[src/rtl/core_task_dispatcher.sv]
// Round-robin task dispatcher: accepts one task at a time, asks the external
// next-free-core finder for a target, then issues over a per-core valid/ack.
module core_task_dispatcher #(
    parameter int NUM_OF_CORES = 16,
    parameter int CORE_ID_SIZE = 4,
    parameter int TASK_WIDTH   = 32
) (
    input  logic                    clk,
    input  logic                    rst_n,
    input  logic                    task_valid,
    input  logic [TASK_WIDTH-1:0]   task_data,
    output logic                    task_ready,
    input  logic [NUM_OF_CORES-1:0] core_free,
    output logic [NUM_OF_CORES-1:0] search_mask,
    output logic [CORE_ID_SIZE-1:0] search_start,
    input  logic [CORE_ID_SIZE:0]   search_result,
    output logic [NUM_OF_CORES-1:0] dispatch_valid,
    output logic [TASK_WIDTH-1:0]   dispatch_data,
    input  logic [NUM_OF_CORES-1:0] dispatch_ack,
    output logic [CORE_ID_SIZE-1:0] last_id,
    output logic [15:0]             stall_cnt
);
    // state  | meaning
    // IDLE   | waiting for an upstream task; task_ready high
    // SEARCH | finder consulted every cycle until it reports a free core
    // ISSUE  | dispatch_valid held on target until ack or target goes busy
    typedef enum logic [1:0] {IDLE, SEARCH, ISSUE} state_t;

    localparam logic [CORE_ID_SIZE-1:0] LAST_ID_RST = CORE_ID_SIZE'(NUM_OF_CORES - 1);
    localparam logic [NUM_OF_CORES-1:0] ONE_HOT_0   = NUM_OF_CORES'(1);

    state_t                  state;
    logic [CORE_ID_SIZE-1:0] target;
    logic [TASK_WIDTH-1:0]   task_q;

    assign search_mask   = core_free;
    assign search_start  = last_id;
    assign dispatch_data = task_q;

    always_ff @(posedge clk or negedge rst_n) begin
        if (!rst_n) begin
            state          <= IDLE;
            task_ready     <= 1'b1;
            dispatch_valid <= '0;
            task_q         <= '0;
            target         <= '0;
            last_id        <= LAST_ID_RST;
            stall_cnt      <= 16'd0;
        end else begin
            case (state)
                IDLE: begin
                    if (task_valid && task_ready) begin
                        task_q     <= task_data;
                        task_ready <= 1'b0;
                        state      <= SEARCH;
                    end
                end
                SEARCH: begin
                    if (search_result[CORE_ID_SIZE]) begin
                        if (stall_cnt != 16'hFFFF) begin
                            stall_cnt <= stall_cnt + 16'd1;
                        end
                    end else begin
                        target         <= search_result[CORE_ID_SIZE-1:0];
                        dispatch_valid <= ONE_HOT_0 << search_result[CORE_ID_SIZE-1:0];
                        state          <= ISSUE;
                    end
                end
                ISSUE: begin
                    // ack wins over a simultaneous busy indication
                    if (dispatch_ack[target]) begin
                        last_id        <= target;
                        dispatch_valid <= '0;
                        task_ready     <= 1'b1;
                        state          <= IDLE;
                    end else if (!core_free[target]) begin
                        dispatch_valid <= '0;
                        state          <= SEARCH;
                    end
                end
                default: begin
                    dispatch_valid <= '0;
                    task_ready     <= 1'b1;
                    state          <= IDLE;
                end
            endcase
        end
    end
endmodule
[config.mk]
export PLATFORM = ihp-sg13g2
export DESIGN_NAME = core_task_dispatcher
export DESIGN_NICKNAME = d
export VERILOG_FILES = /design/src/rtl/core_task_dispatcher.sv
export SDC_FILE = /design/constraint.sdc
export NUM_CORES = 1
export LEC_CHECK = 0
export ABC_AREA = 0
export BUFFER_PORTS_ARGS = -buffer_cell sg13g2_buf_4
export CAP_MARGIN = 10
export CORE_MARGIN = 22
export CORE_UTILIZATION = 35
export DETAILED_ROUTE_END_ITERATION = 12
export PLACE_DENSITY_LB_ADDON = 0.2
export REMOVE_ABC_BUFFERS = 1
export SLEW_MARGIN = 20
export SYNTH_ARGS = -nofsm -noshare
export SYNTH_HDL_FRONTEND = slang
export SYNTH_SLANG_ARGS = --single-unit
[constraint.sdc]
create_clock -name clk -period 2.7 [get_ports clk]
set_clock_uncertainty 0.1 [all_clocks]
set_input_delay 0.54 -clock clk [delete_from_list [all_inputs] [get_ports clk]]
set_output_delay 0.54 -clock clk [all_outputs]
set_load 0.005 [all_outputs]
==> results.sh, run 1 <==
export IMPL_clk_pin_slew_worst_paths_ns=0.03
export IMPL_first_global_vias=2872
export IMPL_hold_path_class="reg -> reg"
export IMPL_fin_crit_ns=1.86
export IMPL_core_sq_mm=0.0178
export IMPL_synth_common_cells="dfrbpq_1, mux2_1, buf_1"
export IMPL_clock_sinks=75
export IMPL_place_area_sq_mm=0.00855
export IMPL_arrival_ns=1.98
export IMPL_syn_area_sq_mm=0.00636
export IMPL_holdBufCountCts=0
export IMPL_postRouteAntennaNets=0
export IMPL_wirelength_microns=14200
export IMPL_max_cap_violations=0
export IMPL_reg2reg_from="target[2]"
export IMPL_fillers=954
export IMPL_crit_type="reg -> reg"
export IMPL_vdd_ir_drop_max_v=0.00512
export IMPL_setup_slack_ns=0.839
export IMPL_drc=0
export IMPL_maxSlewHeadroom_pct=83.1
export IMPL_synth_top_area_share_pct=57.8
export IMPL_grt_max_degree=17
export IMPL_num_io_pins=161
export IMPL_avgSynthCellArea_sq_um=22.1
export IMPL_place_inst=440
export IMPL_powerDensity_mw_per_mm2=474
export IMPL_synth_ff_type="dfrbpq_1"
export IMPL_regArea_sq_mm=0.00367
export IMPL_netlist_cell_type_count=30
export IMPL_multi_input_area_sq_mm=0.00233
export IMPL_ys_warn_count=1
export IMPL_vias=2555
export IMPL_overflow=0
export IMPL_cts_buffers=17
export IMPL_dieArea_sq_mm=0.0320
export IMPL_die_height_microns=179
export IMPL_area_growth_pct=41.1
export IMPL_start_util_pct=35.7
export IMPL_preCtsSetupSlack_ns=0.831
export IMPL_crit_slowest_cell="dfrbpq_1"
export IMPL_cp_start_kind="flop"
export IMPL_cts_path_max_buffers=2
export IMPL_grt_total_usage_pct=6.14
export IMPL_cp_slowest_stage_delay_ns=0.33
export IMPL_portBuffers=160
export IMPL_cp_startpoint="target[2]"
export IMPL_ys_ff_latch=75
export IMPL_cts_root_buf="buf_4"
export IMPL_crit_fanout=8
export IMPL_wl_metal2_microns=6850
export IMPL_stdcell_count=462
export IMPL_final_hold_violation_count=0
export IMPL_crit_chain="buf_1 -> mux2_2 -> mux4_1 -> nor3_2 -> a21o_2 -> a21oi_2 -> buf_1 -> mux2_1"
export IMPL_drv_fanout=1
export IMPL_htree_levels=4
export IMPL_p_leak_uw=0.635
export IMPL_die_x_microns=179
export IMPL_ys_seq_area_share_pct=57.8
export IMPL_design_area_sq_mm=0.00897
export IMPL_violations="max-fanout violations"
export IMPL_grt_first_pass_wirelength_microns=21100
export IMPL_setup_viol=0
export IMPL_cts_tree="built"
export IMPL_antenna_found_initial=0
export IMPL_nWellTaps=0
export IMPL_post_route_period_util_pct=68.9
export IMPL_viasPerCell=5.53
export IMPL_worst_pin_slew_ns=0.424
export IMPL_hp_start="task_ready"
export IMPL_fmax_mhz=537
export IMPL_drt_iter0_markers=95
export IMPL_final_nets=531
export IMPL_dr_wl_metal3_microns=7310
export IMPL_metal4_length_microns=65
export IMPL_clk_latency_ns=0.33
export IMPL_first_pass_iters=4
export IMPL_hpwlAfterDp_microns=11800
export IMPL_rsz0062_at_grt="no"
export IMPL_rows=35
export IMPL_slew_violations=0
export IMPL_cp_required_ns=2.81
export IMPL_post_cts_resized=0
export IMPL_synth_most_common_cell="dfrbpq_1"
export IMPL_setup_tns_ns=0
export IMPL_status="finished with violations"
export IMPL_insertedDiodeCount=0
export IMPL_place_congestion=0.607
export IMPL_synth_cells=288
export IMPL_synth_area_leaders="dfrbpq_1, mux2_1, mux4_1, mux2_2, buf_1"
export IMPL_synth_top_area_cell="dfrbpq_1"
export IMPL_drive_above_1_share_pct=41.3
export IMPL_end_kind="flop"
export IMPL_wire_per_inst_microns=30.8
export IMPL_crit_top_cell="buf_1"
export IMPL_post_cts_setup_buffer_count=0
-- state kept, by name, summed over array words and instances (netlist names) --
name	count
dispatch_data	32
dispatch_valid	16
last_id	4
stall_cnt	16
state	2
target	4
task_ready	1
-- worst paths after layout --
kind / end / slack, ns / cells after the start
max in group asynchronous: dispatch_valid[2] / 1.54 / 4
max: dispatch_valid[12] / 0.84 / 8
min: task_ready / 0.19 / 2
min reg2reg: task_ready / 0.19 / 2
min in group asynchronous: stall_cnt[10] / 0.32 / 1
max reg2reg: dispatch_valid[12] / 0.84 / 8
-- report_power, final --
group	total, uW	internal (uW)	switching (uW)
Clock	748	451	296
Combinational	1290	850	440
Sequential	2210	2030	185
-- placed cells by master (no fill, tap or decap), types with 6 or more instances in the layout --
cell	count
nor3_1	8
xnor2_1	10
nand2_1	14
mux2_1	47
a21oi_1	13
buf_1	19
mux2_2	9
buf_8	16
nor2_1	15
mux4_1	6
nand3_1	10
and2_1	6
inv_1	19
dfrbpq_1	75
o21ai_1	6
buf_4	161
-- worst max-delay path, delay by kind of cell (launching register included) --
family / cells / cell delay [ns]
flip-flops: 1 / 0.33
AO/OA/AOI/OAI: 2 / 0.25
buffers and inverters: 2 / 0.46
multiplexers: 3 / 0.57
AND/OR/NAND/NOR: 1 / 0.04
-- through the flow --
step                      total power (uW)  util, %  hold WS [ns]
final                                 4250     50.4         0.185
after global routing                  4460     50.4         0.215
after CTS                             4310     50.4         0.185
after detailed placement              3550     48.1         0.174
after global placement                3540     48.1         0.175
after floorplan                       2860        -         0.161
-- cells by family (layout without fill, tap and decap cells) --
group	Yosys count	in the layout	share of synthesized area, %
AOI/OAI and AO/OA	23	23	3.54
xor gates and xnor gates	14	14	3.20
muxes	62	62	19.8
DFF	75	75	57.8
and+or+nand+nor	72	72	10.1
buffers and inverters	42	216	5.51
-- layout make-up --
type                    instances  share of cell area [%]
multi-input cells             171                    26.0
inverters                      15                   0.931
repair buffers                179                    27.4
flip-flops and latches         75                    41.0
clock buffers                  17                    4.37
clock inverters                 5                   0.303
-- layer usage --
layer | GRT usage (%) | part of all wire (%)
Metal2 | 14.1 | 48
Metal3 | 10.8 | 51
Metal4 | 0 | 0.46
Metal5 | 0 | 0
Power figures use the tool's default switching activity.
==> run 2, diff against run 1 <==
Clock period 2.7 ns to 1.73 ns, I/O delays scaled along.
==> run 2 against run 1 <==
The flow still finishes with violations (max-fanout violations); utilization increased by 0.40 points; maximum frequency is 16% higher; flip-flop and latch count unchanged; sequential power increased by 56%; routed wire length grew 3.0%; clock-buffer cell count did not move; combinational power up 59%; critical endpoint unchanged; largest power group unchanged.
==> results.sh, run 2 (synthesis results as in run 1) <==
export IMPL_holdBufCountCts=0
export IMPL_largest_reg_flops=32
export IMPL_rsz0062_at_grt="no"
export IMPL_cts_buffers=17
export IMPL_end_kind="flop"
export IMPL_post_route_period_util_pct=93.0
export IMPL_portBuffers=160
export IMPL_p_total_uw=6670
export IMPL_fin_crit_ns=1.61
export IMPL_design_area_sq_mm=0.00904
export IMPL_final_hold_violation_count=0
export IMPL_vias=2606
export IMPL_crit_type="reg -> reg"
export IMPL_start_util_pct=35.7
export IMPL_regArea_sq_mm=0.00367
export IMPL_hold_path_class="in -> reg"
export IMPL_wire_per_inst_microns=31.2
export IMPL_multi_input_area_sq_mm=0.00233
export IMPL_cts_path_max_buffers=2
export IMPL_crit_slowest_cell="mux4_1"
export IMPL_drv_fanout=1
export IMPL_die_height_microns=179
export IMPL_max_cap_violations=0
export IMPL_dieArea_sq_mm=0.0320
export IMPL_worst_pin_slew_ns=0.349
export IMPL_critPathTopFamily="multiplexers"
export IMPL_p_leak_uw=0.631
export IMPL_die_x_microns=179
export IMPL_antenna_found_initial=0
export IMPL_nWellTaps=0
export IMPL_hpwlAfterDp_microns=12200
export IMPL_r2r_setup_slack_ns=0.12
export IMPL_fillers=969
export IMPL_layout_commonest_cell="buf_4"
export IMPL_setup_tns_ns=0
export IMPL_cts_tree="built"
export IMPL_clock_sinks=75
export IMPL_preCtsSetupSlack_ns=0.107
export IMPL_grt_total_usage_pct=6.22
export IMPL_place_area_sq_mm=0.00862
export IMPL_place_congestion=0.608
export IMPL_drc=0
export IMPL_cp_start_kind="flop"
export IMPL_num_io_pins=161
export IMPL_crit_fanout=8
export IMPL_htree_levels=4
export IMPL_area_growth_pct=42.2
export IMPL_drive_above_1_share_pct=42.1
export IMPL_most_common_layout_cells="buf_4, dfrbpq_1, mux2_1, buf_1, inv_1"
export IMPL_status="finished with violations"
export IMPL_first_pass_iters=4
export IMPL_overflow=0
export IMPL_crit_chain="buf_1 -> mux2_2 -> mux4_1 -> nor3_2 -> a21o_2 -> a21oi_2 -> buf_2 -> mux2_1"
export IMPL_post_cts_resized=0
export IMPL_arrival_ns=1.72
export IMPL_post_cts_setup_buffer_count=0
export IMPL_postRouteAntennaNets=0
export IMPL_final_nets=539
export IMPL_rows=35
export IMPL_cp_slowest_stage_delay_ns=0.23
export IMPL_path_buf_inv=2
export IMPL_utilization_pct=50.8
export IMPL_cts_root_buf="buf_4"
export IMPL_first_global_vias=2981
export IMPL_slew_violations=0
export IMPL_fmax_mhz=622
export IMPL_vdd_ir_drop_max_v=0.00547
export IMPL_core_sq_mm=0.0178
export IMPL_wirelength_microns=14700
export IMPL_violations="max-fanout violations"
export IMPL_grt_first_pass_wirelength_microns=21500
export IMPL_cp_required_ns=1.84
export IMPL_maxSlewHeadroom_pct=86.1
export IMPL_powerDensity_mw_per_mm2=738
export IMPL_drt_iter0_markers=88
export IMPL_setup_viol=0
export IMPL_clk_pin_slew_worst_paths_ns=0.03
export IMPL_viasPerCell=5.54
export IMPL_setup_slack_ns=0.122
export IMPL_clk_latency_ns=0.33
export IMPL_insertedDiodeCount=0
export IMPL_grt_max_degree=17
run 2: cell count changes in the layout (fill, tap and decap cells not counted):
cell,before,now
buf_1,19,20
buf_2,0,7
run 2: per-stage QoR:
stage | instances | hold WS, ns
6_report | 470 | 0.0951
5_1_grt | 470 | 0.0712
4_1_cts | 470 | 0.0803
3_5_place_dp | 448 | 0.176
3_3_place_gp | 448 | 0.174
2_1_floorplan | 261 | 0.161
run 2: path summary, 6_finish.rpt:
| path | startpoint | end | cells after the start |
|---|---|---|---|
| max reg2reg | target[2] | dispatch_valid[12] | 8 |
| min | search_result[3] | target[3] | 3 |
| min in group asynchronous | rst_n | dispatch_data[28] | 1 |
| max in group asynchronous | rst_n | dispatch_valid[6] | 3 |
| max | target[2] | dispatch_valid[12] | 8 |
| min reg2reg | task_ready | task_ready | 2 |
run 2: metal layers:
metal / wire, microns / track usage [%] / vias up
Metal1: - / - / 1414
Metal2: 7230 / 14.0 / 1181
Metal5: 0 / 0 / -
Metal3: 7400 / 11.1 / 11
Metal4: 36 / 0 / 0
run 2: worst register-to-register path, stage delays in order, from the launching register on:
cell and delay, ns:
dfrbpq_1 0.20, buf_1 0.17, mux2_2 0.21, mux4_1 0.23
nor3_2 0.08, a21o_2 0.11, a21oi_2 0.08, buf_2 0.15
mux2_1 0.15
run 2: layout make-up:
class	count	area share (%)
clock inverters	5	0.301
inverters	15	0.923
multi-input cells	171	25.8
flip-flops and latches	75	40.6
repair buffers	187	28.0
clock buffers	17	4.34
run 2: power breakdown:
| part | switching (uW) | internal (uW) |
|---|---|---|
| combinational | 709 | 1340 |
| clock | 465 | 705 |
| sequential | 278 | 3170 |
| total | 1450 | 5220 |
